## src/rtl/multicycle_control_32_pkg.sv

```systemverilog
// Shared definitions for the multi-cycle MIPS main controller:
// opcode constants, ALUOp / ALUSrcB / PCSource encodings, FSM state
// encodings and the packed control word produced by the output decoder.
package multicycle_control_32_pkg;

  // Instruction opcodes (IR[31:26])
  localparam logic [5:0] OP_RTYPE = 6'b000000;
  localparam logic [5:0] OP_LW    = 6'b100011;
  localparam logic [5:0] OP_SW    = 6'b101011;
  localparam logic [5:0] OP_BEQ   = 6'b000100;
  localparam logic [5:0] OP_BNE   = 6'b000101;
  localparam logic [5:0] OP_ADDI  = 6'b001000;
  localparam logic [5:0] OP_J     = 6'b000010;

  // ALUOp to the ALU control block
  localparam logic [1:0] ALUOP_ADD   = 2'b00;
  localparam logic [1:0] ALUOP_SUB   = 2'b01;
  localparam logic [1:0] ALUOP_FUNCT = 2'b10;

  // ALUSrcB select
  localparam logic [1:0] SRCB_B      = 2'b00;
  localparam logic [1:0] SRCB_FOUR   = 2'b01;
  localparam logic [1:0] SRCB_IMM    = 2'b10;
  localparam logic [1:0] SRCB_IMM_SH = 2'b11;

  // PCSource select
  localparam logic [1:0] PCSRC_ALU    = 2'b00;
  localparam logic [1:0] PCSRC_ALUOUT = 2'b01;
  localparam logic [1:0] PCSRC_JUMP   = 2'b10;

  // FSM state encodings; 14 and 15 are unused and recover to IDLE
  localparam logic [3:0] S_IDLE   = 4'd0;
  localparam logic [3:0] S_FETCH  = 4'd1;
  localparam logic [3:0] S_DECODE = 4'd2;
  localparam logic [3:0] S_MEMADR = 4'd3;
  localparam logic [3:0] S_MEMRD  = 4'd4;
  localparam logic [3:0] S_MEMWB  = 4'd5;
  localparam logic [3:0] S_MEMWR  = 4'd6;
  localparam logic [3:0] S_EXEC   = 4'd7;
  localparam logic [3:0] S_ALUWB  = 4'd8;
  localparam logic [3:0] S_ADDIEX = 4'd9;
  localparam logic [3:0] S_ADDIWB = 4'd10;
  localparam logic [3:0] S_BEQ    = 4'd11;
  localparam logic [3:0] S_JUMP   = 4'd12;
  localparam logic [3:0] S_TRAP   = 4'd13;

  typedef struct packed {
    logic       pc_write;
    logic       pc_write_cond;
    logic       branch_ne;
    logic       i_or_d;
    logic       mem_read;
    logic       mem_write;
    logic       ir_write;
    logic       mem_to_reg;
    logic       reg_dst;
    logic       reg_write;
    logic       alu_src_a;
    logic [1:0] alu_src_b;
    logic [1:0] alu_op;
    logic [1:0] pc_source;
    logic       illegal;
  } ctrl_t;

endpackage

```

## src/rtl/multicycle_control_32_outdec.sv

```systemverilog
// multicycle_ctrl_outdec: combinational state-to-control-word decoder.
// Ports:
//   state   - current FSM state
//   mem_rdy - effective memory-ready (gates IRWrite/PCWrite in FETCH)
//   is_bne  - current opcode is BNE (selects inverted zero test in BEQ)
//   ctrl    - decoded datapath control word
module multicycle_ctrl_outdec
  import multicycle_control_32_pkg::*;
(
  input  logic [3:0] state,
  input  logic       mem_rdy,
  input  logic       is_bne,
  output ctrl_t      ctrl
);

  always_comb begin
    ctrl = '0;
    case (state)
      S_FETCH: begin
        ctrl.mem_read  = 1'b1;
        ctrl.alu_src_b = SRCB_FOUR;
        ctrl.alu_op    = ALUOP_ADD;
        ctrl.pc_source = PCSRC_ALU;
        // IR and PC+4 only commit once the instruction word is actually there
        ctrl.ir_write  = mem_rdy;
        ctrl.pc_write  = mem_rdy;
      end
      S_DECODE: begin
        ctrl.alu_src_b = SRCB_IMM_SH;
        ctrl.alu_op    = ALUOP_ADD;
      end
      S_MEMADR, S_ADDIEX: begin
        ctrl.alu_src_a = 1'b1;
        ctrl.alu_src_b = SRCB_IMM;
        ctrl.alu_op    = ALUOP_ADD;
      end
      S_MEMRD: begin
        ctrl.mem_read = 1'b1;
        ctrl.i_or_d   = 1'b1;
      end
      S_MEMWB: begin
        ctrl.reg_write  = 1'b1;
        ctrl.mem_to_reg = 1'b1;
      end
      S_MEMWR: begin
        ctrl.mem_write = 1'b1;
        ctrl.i_or_d    = 1'b1;
      end
      S_EXEC: begin
        ctrl.alu_src_a = 1'b1;
        ctrl.alu_src_b = SRCB_B;
        ctrl.alu_op    = ALUOP_FUNCT;
      end
      S_ALUWB: begin
        ctrl.reg_write = 1'b1;
        ctrl.reg_dst   = 1'b1;
      end
      S_ADDIWB: begin
        ctrl.reg_write = 1'b1;
      end
      S_BEQ: begin
        ctrl.alu_src_a     = 1'b1;
        ctrl.alu_src_b     = SRCB_B;
        ctrl.alu_op        = ALUOP_SUB;
        ctrl.pc_write_cond = 1'b1;
        ctrl.pc_source     = PCSRC_ALUOUT;
        ctrl.branch_ne     = is_bne;
      end
      S_JUMP: begin
        ctrl.pc_write  = 1'b1;
        ctrl.pc_source = PCSRC_JUMP;
      end
      S_TRAP: begin
        ctrl.illegal = 1'b1;
      end
      default: ctrl = '0;
    endcase
  end

endmodule

```

## src/rtl/multicycle_control_32.sv

```systemverilog
// multicycle_control_32: Moore-style main controller for a multi-cycle MIPS
// datapath. Holds the state register, next-state logic and the retired
// instruction counter; control outputs come from multicycle_ctrl_outdec.
// Ports:
//   clk, rst_n        - clock (rising edge), async active-low reset
//   opcode, mem_ready - IR opcode field, memory access completion
//   PCWrite..PCSource - datapath enables and mux selects
//   illegal_op        - sticky trap flag (set while in TRAP)
//   retired           - completed-instruction count, wraps
//   state             - current FSM state for debug
module multicycle_control_32
  import multicycle_control_32_pkg::*;
#(
  parameter int OPCODE_W = 6,
  parameter int ALUOP_W  = 2,
  parameter int EXT_OPS  = 1,
  parameter int MEM_WAIT = 1,
  parameter int CNT_W    = 32
) (
  input  logic                clk,
  input  logic                rst_n,
  input  logic [OPCODE_W-1:0] opcode,
  input  logic                mem_ready,
  output logic                PCWrite,
  output logic                PCWriteCond,
  output logic                BranchNe,
  output logic                IorD,
  output logic                MemRead,
  output logic                MemWrite,
  output logic                IRWrite,
  output logic                MemtoReg,
  output logic                RegDst,
  output logic                RegWrite,
  output logic                ALUSrcA,
  output logic [1:0]          ALUSrcB,
  output logic [ALUOP_W-1:0]  ALUOp,
  output logic [1:0]          PCSource,
  output logic                illegal_op,
  output logic [CNT_W-1:0]    retired,
  output logic [3:0]          state
);

  localparam logic [OPCODE_W-1:0] OPC_RTYPE = OPCODE_W'(OP_RTYPE);
  localparam logic [OPCODE_W-1:0] OPC_LW    = OPCODE_W'(OP_LW);
  localparam logic [OPCODE_W-1:0] OPC_SW    = OPCODE_W'(OP_SW);
  localparam logic [OPCODE_W-1:0] OPC_BEQ   = OPCODE_W'(OP_BEQ);
  localparam logic [OPCODE_W-1:0] OPC_BNE   = OPCODE_W'(OP_BNE);
  localparam logic [OPCODE_W-1:0] OPC_ADDI  = OPCODE_W'(OP_ADDI);
  localparam logic [OPCODE_W-1:0] OPC_J     = OPCODE_W'(OP_J);

  logic             ext_ok;
  logic             rdy;
  logic             is_bne;
  logic             retire;
  logic [3:0]       state_q;
  logic [3:0]       state_d;
  logic [CNT_W-1:0] retired_q;
  ctrl_t            ctrl;

  assign ext_ok = (EXT_OPS != 0);
  assign rdy    = (MEM_WAIT != 0) ? mem_ready : 1'b1;
  assign is_bne = (opcode == OPC_BNE);

  always_comb begin
    state_d = S_IDLE;
    case (state_q)
      S_IDLE:   state_d = S_FETCH;
      S_FETCH:  state_d = rdy ? S_DECODE : S_FETCH;
      S_DECODE: begin
        if (opcode == OPC_LW || opcode == OPC_SW) state_d = S_MEMADR;
        else if (opcode == OPC_RTYPE)             state_d = S_EXEC;
        else if (opcode == OPC_BEQ)               state_d = S_BEQ;
        else if (ext_ok && opcode == OPC_BNE)     state_d = S_BEQ;
        else if (ext_ok && opcode == OPC_ADDI)    state_d = S_ADDIEX;
        else if (opcode == OPC_J)                 state_d = S_JUMP;
        else                                      state_d = S_TRAP;
      end
      S_MEMADR: state_d = (opcode == OPC_LW) ? S_MEMRD : S_MEMWR;
      S_MEMRD:  state_d = rdy ? S_MEMWB : S_MEMRD;
      S_MEMWR:  state_d = rdy ? S_FETCH : S_MEMWR;
      S_EXEC:   state_d = S_ALUWB;
      S_ADDIEX: state_d = S_ADDIWB;
      S_MEMWB, S_ALUWB, S_ADDIWB, S_BEQ, S_JUMP: state_d = S_FETCH;
      S_TRAP:   state_d = S_TRAP;
      default:  state_d = S_IDLE;
    endcase
  end

  // A store retires on its completing cycle; all other final states retire
  // unconditionally on the edge that leaves them.
  assign retire = (state_q inside {S_MEMWB, S_ALUWB, S_ADDIWB, S_BEQ, S_JUMP}) ||
                  (state_q == S_MEMWR && rdy);

  always_ff @(posedge clk or negedge rst_n) begin
    if (!rst_n) begin
      state_q   <= S_IDLE;
      retired_q <= '0;
    end else begin
      state_q <= state_d;
      if (retire) retired_q <= retired_q + CNT_W'(1);
    end
  end

  multicycle_ctrl_outdec u_outdec (
    .state   (state_q),
    .mem_rdy (rdy),
    .is_bne  (is_bne),
    .ctrl    (ctrl)
  );

  assign PCWrite     = ctrl.pc_write;
  assign PCWriteCond = ctrl.pc_write_cond;
  assign BranchNe    = ctrl.branch_ne;
  assign IorD        = ctrl.i_or_d;
  assign MemRead     = ctrl.mem_read;
  assign MemWrite    = ctrl.mem_write;
  assign IRWrite     = ctrl.ir_write;
  assign MemtoReg    = ctrl.mem_to_reg;
  assign RegDst      = ctrl.reg_dst;
  assign RegWrite    = ctrl.reg_write;
  assign ALUSrcA     = ctrl.alu_src_a;
  assign ALUSrcB     = ctrl.alu_src_b;
  assign ALUOp       = ALUOP_W'(ctrl.alu_op);
  assign PCSource    = ctrl.pc_source;
  assign illegal_op  = ctrl.illegal;
  assign retired     = retired_q;
  assign state       = state_q;

endmodule

```

## config.mk

```make
export PLATFORM = asap7
export DESIGN_NAME = multicycle_control_32
export DESIGN_NICKNAME = d
export VERILOG_FILES = /design/src/rtl/multicycle_control_32_pkg.sv /design/src/rtl/multicycle_control_32_outdec.sv /design/src/rtl/multicycle_control_32.sv
export SDC_FILE = /design/constraint.sdc
export NUM_CORES = 1
export LEC_CHECK = 0
export BUFFER_PORTS_ARGS = -buffer_cell BUFx2_ASAP7_75t_R
export CORE_UTILIZATION = 55
export CORNER = TC
export CTS_CLUSTER_SIZE = 24
export DETAILED_ROUTE_END_ITERATION = 8
export HOLD_SLACK_MARGIN = 2.0
export PLACE_DENSITY = 0.83
export SYNTH_ARGS = -nofsm -noshare
export SYNTH_HDL_FRONTEND = slang
export SYNTH_SLANG_ARGS = --single-unit
```

## constraint.sdc

```tcl
# times in ps, capacitances in fF
create_clock -name clk -period 640 [get_ports clk]
set_clock_uncertainty 5 [all_clocks]
set_input_delay 128 -clock clk [delete_from_list [all_inputs] [get_ports clk]]
set_output_delay 128 -clock clk [all_outputs]
set_load 0.5 [all_outputs]
```

==> results of run 1 <==
[cells by family after synthesis]
logic type / after synthesis / synth area share (%)
AND/OR/NAND/NOR: 90 / 26.2
flip-flops: 36 / 42.1
buffers and inverters: 54 / 9.08
AO/OA/AOI/OAI: 22 / 7.01
XOR/XNOR: 31 / 15.5
other: 1 / 0.135
[cell usage in the layout, fill, tap and decap left out]
cell type     n
AND5x1        4
INVx4         1
AND3x1       12
DFFASRHQNx1  36
AND4x1        1
OAI21x1       3
AO22x1        2
AND2x2       10
INVx2         1
XNOR2x2      26
OR2x2         8
OR3x1        22
INVx1        40
NOR2x1        9
OR5x1         9
OA211x2       1
NAND2x1       3
OR4x1        11
XOR2x2        2
XNOR2x1       3
OA21x2        6
INVx5         1
AO32x1        2
BUFx8         1
NOR3x1        1
AO21x1        8
BUFx2        68
TIEHIx1      36
INVx3         1
[synthesized netlist by cell type (all sizes together)]
master     number
OAI21           3
OA211           1
OR5             9
AND4            1
DFFASRHQN      36
OR3            22
NAND2           3
XNOR2          29
AND2           10
AND5            4
OA21            6
AO21            8
AO32            2
TIEHI           1
XOR2            2
OR2             8
NOR2            9
AO22            2
BUF            11
INV            43
NOR3            1
OR4            11
AND3           12
[metal layers]
metal	global-route usage [%]	part of all wire, %	vias up
M7	0	0	-
M6	0	0	0
M5	3.80	6.4	0
M4	3.33	9.6	42
M3	15.9	49	147
M2	17.0	35	1276
M1	-	-	919
[final cells by class]
type	instances	area, sq um	area share [%]
Sequential cell	36	13.6	34.2
Clock inverter	1	0.0875	0.220
Inverter	43	1.98	4.98
Tie cell	36	1.57	3.95
Clock buffer	7	0.612	1.54
Multi-Input combinational cell	143	15.8	39.6
Timing Repair Buffer	62	4.52	11.3
Tap cell	56	1.63	4.10
[registers in the layout, indices dropped and copies added (netlist names)]
signal / cells
retired: 32
state: 4
[where the power goes]
group	internal, mW	switching, mW
clock network	0.0154	0.0220
logic	0.0730	0.0522
registers	0.0803	0.0265
total	0.169	0.101
[through the flow]
step / setup WS (ps) / util [%] / instances
after floorplan: 267 / - / 269
after global placement: 233 / 68.0 / 376
after detailed placement: 231 / 68.0 / 376
after CTS: 191 / 69.2 / 384
after global routing: 178 / 69.2 / 384
final: 189 / 69.2 / 384
[critical path: stages, from the launching register on]
cell and delay (ps):
DFFASRHQNx1 108, INVx1 52, AND2x2 37, AND3x1 29
AO21x1 18, BUFx2 18
[path summary, 6_finish.rpt]
kind / to / slack [ps] / cells past startpoint / from
min in group asynchronous: retired[21] / 93 / 1 / rst_n
setup reg to reg: retired[30] / 238 / 6 / state[2]
hold / removal: retired[7] / 67 / 2 / retired[7]
max in group asynchronous: state[3] / 502 / 1 / rst_n
hold reg to reg: retired[7] / 67 / 2 / retired[7]
setup / recovery: RegWrite / 189 / 5 / state[0]
==> out/summary.txt, run 1 <==
Hold_buf cts = 0
Via density = 6.21
# Post-CTS Setup Buffers = 0
Max Slew Vio Count = 0
Cell Rows = 28
Area Growth Syn to Fin = 22.9%
Critical path class = reg2out
Initial Utilization = 56.3%
Die area = 93.7 sq um
Max_cap viols = 0
#FFs+latches synth = 36
Clock tree buffer depth = 2
Core ar. = 57.6 sq um
Req. time, crit path = 507 ps
Power per Cell Area = 6760 nW/um^2
Num Clock Sinks = 36
Final instance area = 39.8 sq um
GRT Residual Overflow = 0
M2 Wirelength = 205 microns
WHS = 67.1 ps
Die W = 9.68 microns
CTS tree = done
M3 wire length = 293 microns
Maximum VDD drop = 1.44 mV
Pin count of the biggest net entering global routing = 37
Final Setup Violations = 0
GPL Wtd Cong = 0.558
RSZ-0062 raised after global routing = false
Pleak = 31.4 nW
Post-synthesis cell count = 234
Synth warnings = 1
Hold WC Path Type = reg2reg
Post-Route WL = 594 microns
Die Y = 9.68 microns
I/O pin total = 63
CTS H-tree depth = 2
Routed vias = 2,384
Register area share after synthesis = 42.1%
Worst-margin pin slew = 155 ps
Area share of the largest cell type after synthesis = 42.1%
Detailed Place HPWL = 466 microns
Antenna Cells = 0
Clock root buffer = BUFx2
First-pass GRT wire length = 966 microns
GRT Total Usage = 8.12%
CP endpoint kind = output pin
Post-layout net count = 336
Arr. time, crit path = 318 ps
Mapped Avg Cell Area = 0.139 sq um
Worst relative slew slack = 51.6%
Layout cell share with drive strength beyond 1 = 38.4%
Top cells by area, synth = DFFASRHQNx1, XNOR2x2, OR3x1
1st-pass router iterations = 3
Crit-path max FO = 14
Crit share post-route = 70.4%
Cell area after placement = 39.1 sq um
Status = finished, final reports clean
Power, Total = 269 uW
Min Tclk post-route = 451 ps
Vias in the first global route = 2,226
DR iter-0 viols = 34
# fillers = 330
Synth area leader = DFFASRHQNx1
Worst-path clk slew = 33 ps
M4 routed WL = 57 microns
Synth Cell Area = 32.4 sq um
Final ANT Viol Nets = 0
Post-route DRC = 0
PortBufs = 62
Hold Violations, Final = 0
Highest clock rate = 2220 MHz
Wire per inst = 1.55 microns
CTS Buf Count = 5
Setup tns final = 0 ps
CP Launch Type = flip-flop
# resized after CTS = 0
Worst skew pair latency = 53 ps
Distinct cells, synth = 29
(Power assumes the default switching activity.)
==> run 2, diff against run 1 <==
Settings changed: CORE_UTILIZATION 55 to 54, PLACE_DENSITY 0.83 to 0.81.
Clock period 640 ps to 470 ps, I/O delays scaled along.
==> run 2 against run 1 <==
  * Final cell count grew 1.0%
  * Total power grew 39%
  * Non-clock buffer count rose by 4
  * Register-to-register slack worse by 130 ps
  * Routed wire length rose by 2.0%
  * Sequential cell count did not move
  * Global-route usage down 0.21 points
==> out/summary.txt, run 2 (same netlist as run 1, synthesis figures left out) <==
Highest clock rate = 2510 MHz
Num Clock Sinks = 36 (unchanged)
WHS = 57.8 ps (was 67.1 ps)
RSZ-0062 raised after global routing = false (unchanged)
Max Slew Vio Count = 0 (unchanged)
Arr. time, crit path = 300 ps (was 318 ps)
CTS H-tree depth = 2 (unchanged)
CTS Buf Count = 5 (unchanged)
Hold_buf cts = 0 (unchanged)
Final Setup Violations = 0 (unchanged)
Commonest cells after routing, fill and taps aside = BUFx2, INVx1, DFFASRHQNx1, TIEHIx1, XNOR2x2 (unchanged)
Worst skew pair latency = 53 ps (about the same)
M2 Use GR = 16.9% (was 17.0%)
Core ar. = 58.4 sq um (was 57.6 sq um)
Routed vias = 2,489 (was 2,384)
# Post-CTS Setup Buffers = 0 (unchanged)
GRT Residual Overflow = 0 (unchanged)
Antenna Cells = 0 (unchanged)
Layout cell share with drive strength beyond 1 = 39.2% (was 38.4%)
Post-route DRC = 0 (unchanged)
Pleak = 31.9 nW (was 31.4 nW)
Worst relative slew slack = 50.3% (was 51.6%)
Initial Utilization = 55.5% (was 56.3%)
Critical path class = reg2out (unchanged)
Die W = 9.75 microns (was 9.68 microns)
Max reg flops = 32 (unchanged)
Worst-margin pin slew = 159 ps (was 155 ps)
# resized after CTS = 0 (unchanged)
Worst-path clk slew = 36 ps (was 33 ps)
Cell Rows = 28 (unchanged)
Worst R2R Setup Slack = 104 ps (was 238 ps)
Final ANT Viol Nets = 0 (unchanged)
Pin count of the biggest net entering global routing = 37 (unchanged)
Post-layout net count = 340 (was 336)
Maximum VDD drop = 2.41 mV (was 1.44 mV)
R2R Path End = retired[30] (unchanged)
Clock tree buffer depth = 2 (unchanged)
Reg-to-Reg Start = state[2] (unchanged)
Min Tclk post-route = 399 ps
I/O pin total = 63 (unchanged)
Setup tns final = 0 ps (unchanged)
PortBufs = 62 (unchanged)
GRT Total Usage = 7.91% (was 8.12%)
Grt peak-use layer = M2 (unchanged)
Crit-path max FO = 13 (was 14)
DR iter-0 viols = 57 (was 34)
Hold WC Path Type = in2async (was reg2reg)
GPL Wtd Cong = 0.557 (was 0.558)
CTS tree = done (unchanged)
1st-pass router iterations = 2 (was 3)
Hold Violations, Final = 0 (unchanged)
Die area = 95.0 sq um (was 93.7 sq um)
Vias in the first global route = 2,285 (was 2,226)
Req. time, crit path = 371 ps (was 507 ps)
Detailed Place HPWL = 463 microns (was 466 microns)
Wire per inst = 1.56 microns (was 1.55 microns)
CP Launch Type = flip-flop (unchanged)
Power per Cell Area = 9300 nW/um^2 (was 6760 nW/um^2)
Die Y = 9.75 microns (was 9.68 microns)
M4 usage = 2.40% (was 3.33%)
Post-Route WL = 606 microns (was 594 microns)
GR Util M3 = 15.9% (about the same)
Crit share post-route = 84.9%
Area Growth Syn to Fin = 24.0% (was 22.9%)
Status = finished, final reports clean (unchanged)
Most common cell after layout, fill and taps aside = BUFx2 (unchanged)
Max_cap viols = 0 (unchanged)
Via density = 6.41 (was 6.21)
Worst r2r path cells = 7 (was 6)
CP endpoint kind = output pin (unchanged)
Clock root buffer = BUFx2 (unchanged)
First-pass GRT wire length = 1.00 mm (was 966 microns)
[run 2: changes by cell type in the layout (fill, tap and decap cells not counted)]
cell,before,now
BUFx3,0,4
[run 2: worst max path at each step]
stage / from / endpoint / slack [ps] / cells past startpoint
floorplan: mem_ready / retired[7] / 131 / 7
global placement: mem_ready / retired[29] / 99 / 7
CTS: state[3] / BranchNe / 71 / 5
global route: state[3] / BranchNe / 61 / 5
finish: state[3] / BranchNe / 71 / 5
detailed placement: mem_ready / retired[29] / 95 / 7
[run 2: through the flow]
stage | area, sq um | util, % | setup slack [ps] | total power [mW] | std cells
floorplan | 34.0 | - | 131 | 0.277 | 269
global placement | 39.5 | 67.7 | 98.8 | 0.324 | 380
detailed placement | 39.5 | 67.7 | 95.2 | 0.325 | 380
CTS | 40.2 | 68.9 | 70.9 | 0.376 | 388
global route | 40.2 | 68.9 | 61.4 | 0.389 | 388
finish | 40.2 | 68.9 | 70.9 | 0.374 | 388
[run 2: layout make-up]
type	count	area, sq um
tie cells	36	1.57
fillers	330	18.2
multi-input cells	143	15.8
well taps	56	1.63
clock inverters	1	0.0875
inverters	43	1.98
repair buffers	66	4.87
clock buffers	7	0.612
flip-flops and latches	36	13.6
[run 2: report_power, final]
part           internal (mW)  total, mW  switching [mW]  leakage, nW
Clock                 0.0210     0.0517          0.0306        0.750
Sequential             0.109      0.128          0.0191         6.68
Combinational          0.104      0.194          0.0903         24.5
Total                  0.234      0.374           0.140         31.9
[run 2: critical path: stages (launching register included)]
cell and delay (ps):
DFFASRHQNx1 88, BUFx3 42, NOR2x1 20, AND3x1 35
AND5x1 43, BUFx2 19
[run 2: per-layer routing]
| metal | wire (microns) | share of wire, % | up-vias |
|---|---|---|---|
| M1 | - | - | 926 |
| M2 | 219 | 36 | 1346 |
| M3 | 307 | 51 | 177 |
| M4 | 48 | 7.9 | 40 |
| M5 | 31 | 5.1 | 0 |
| M6 | 0 | 0 | 0 |
| M7 | 0 | 0 | - |
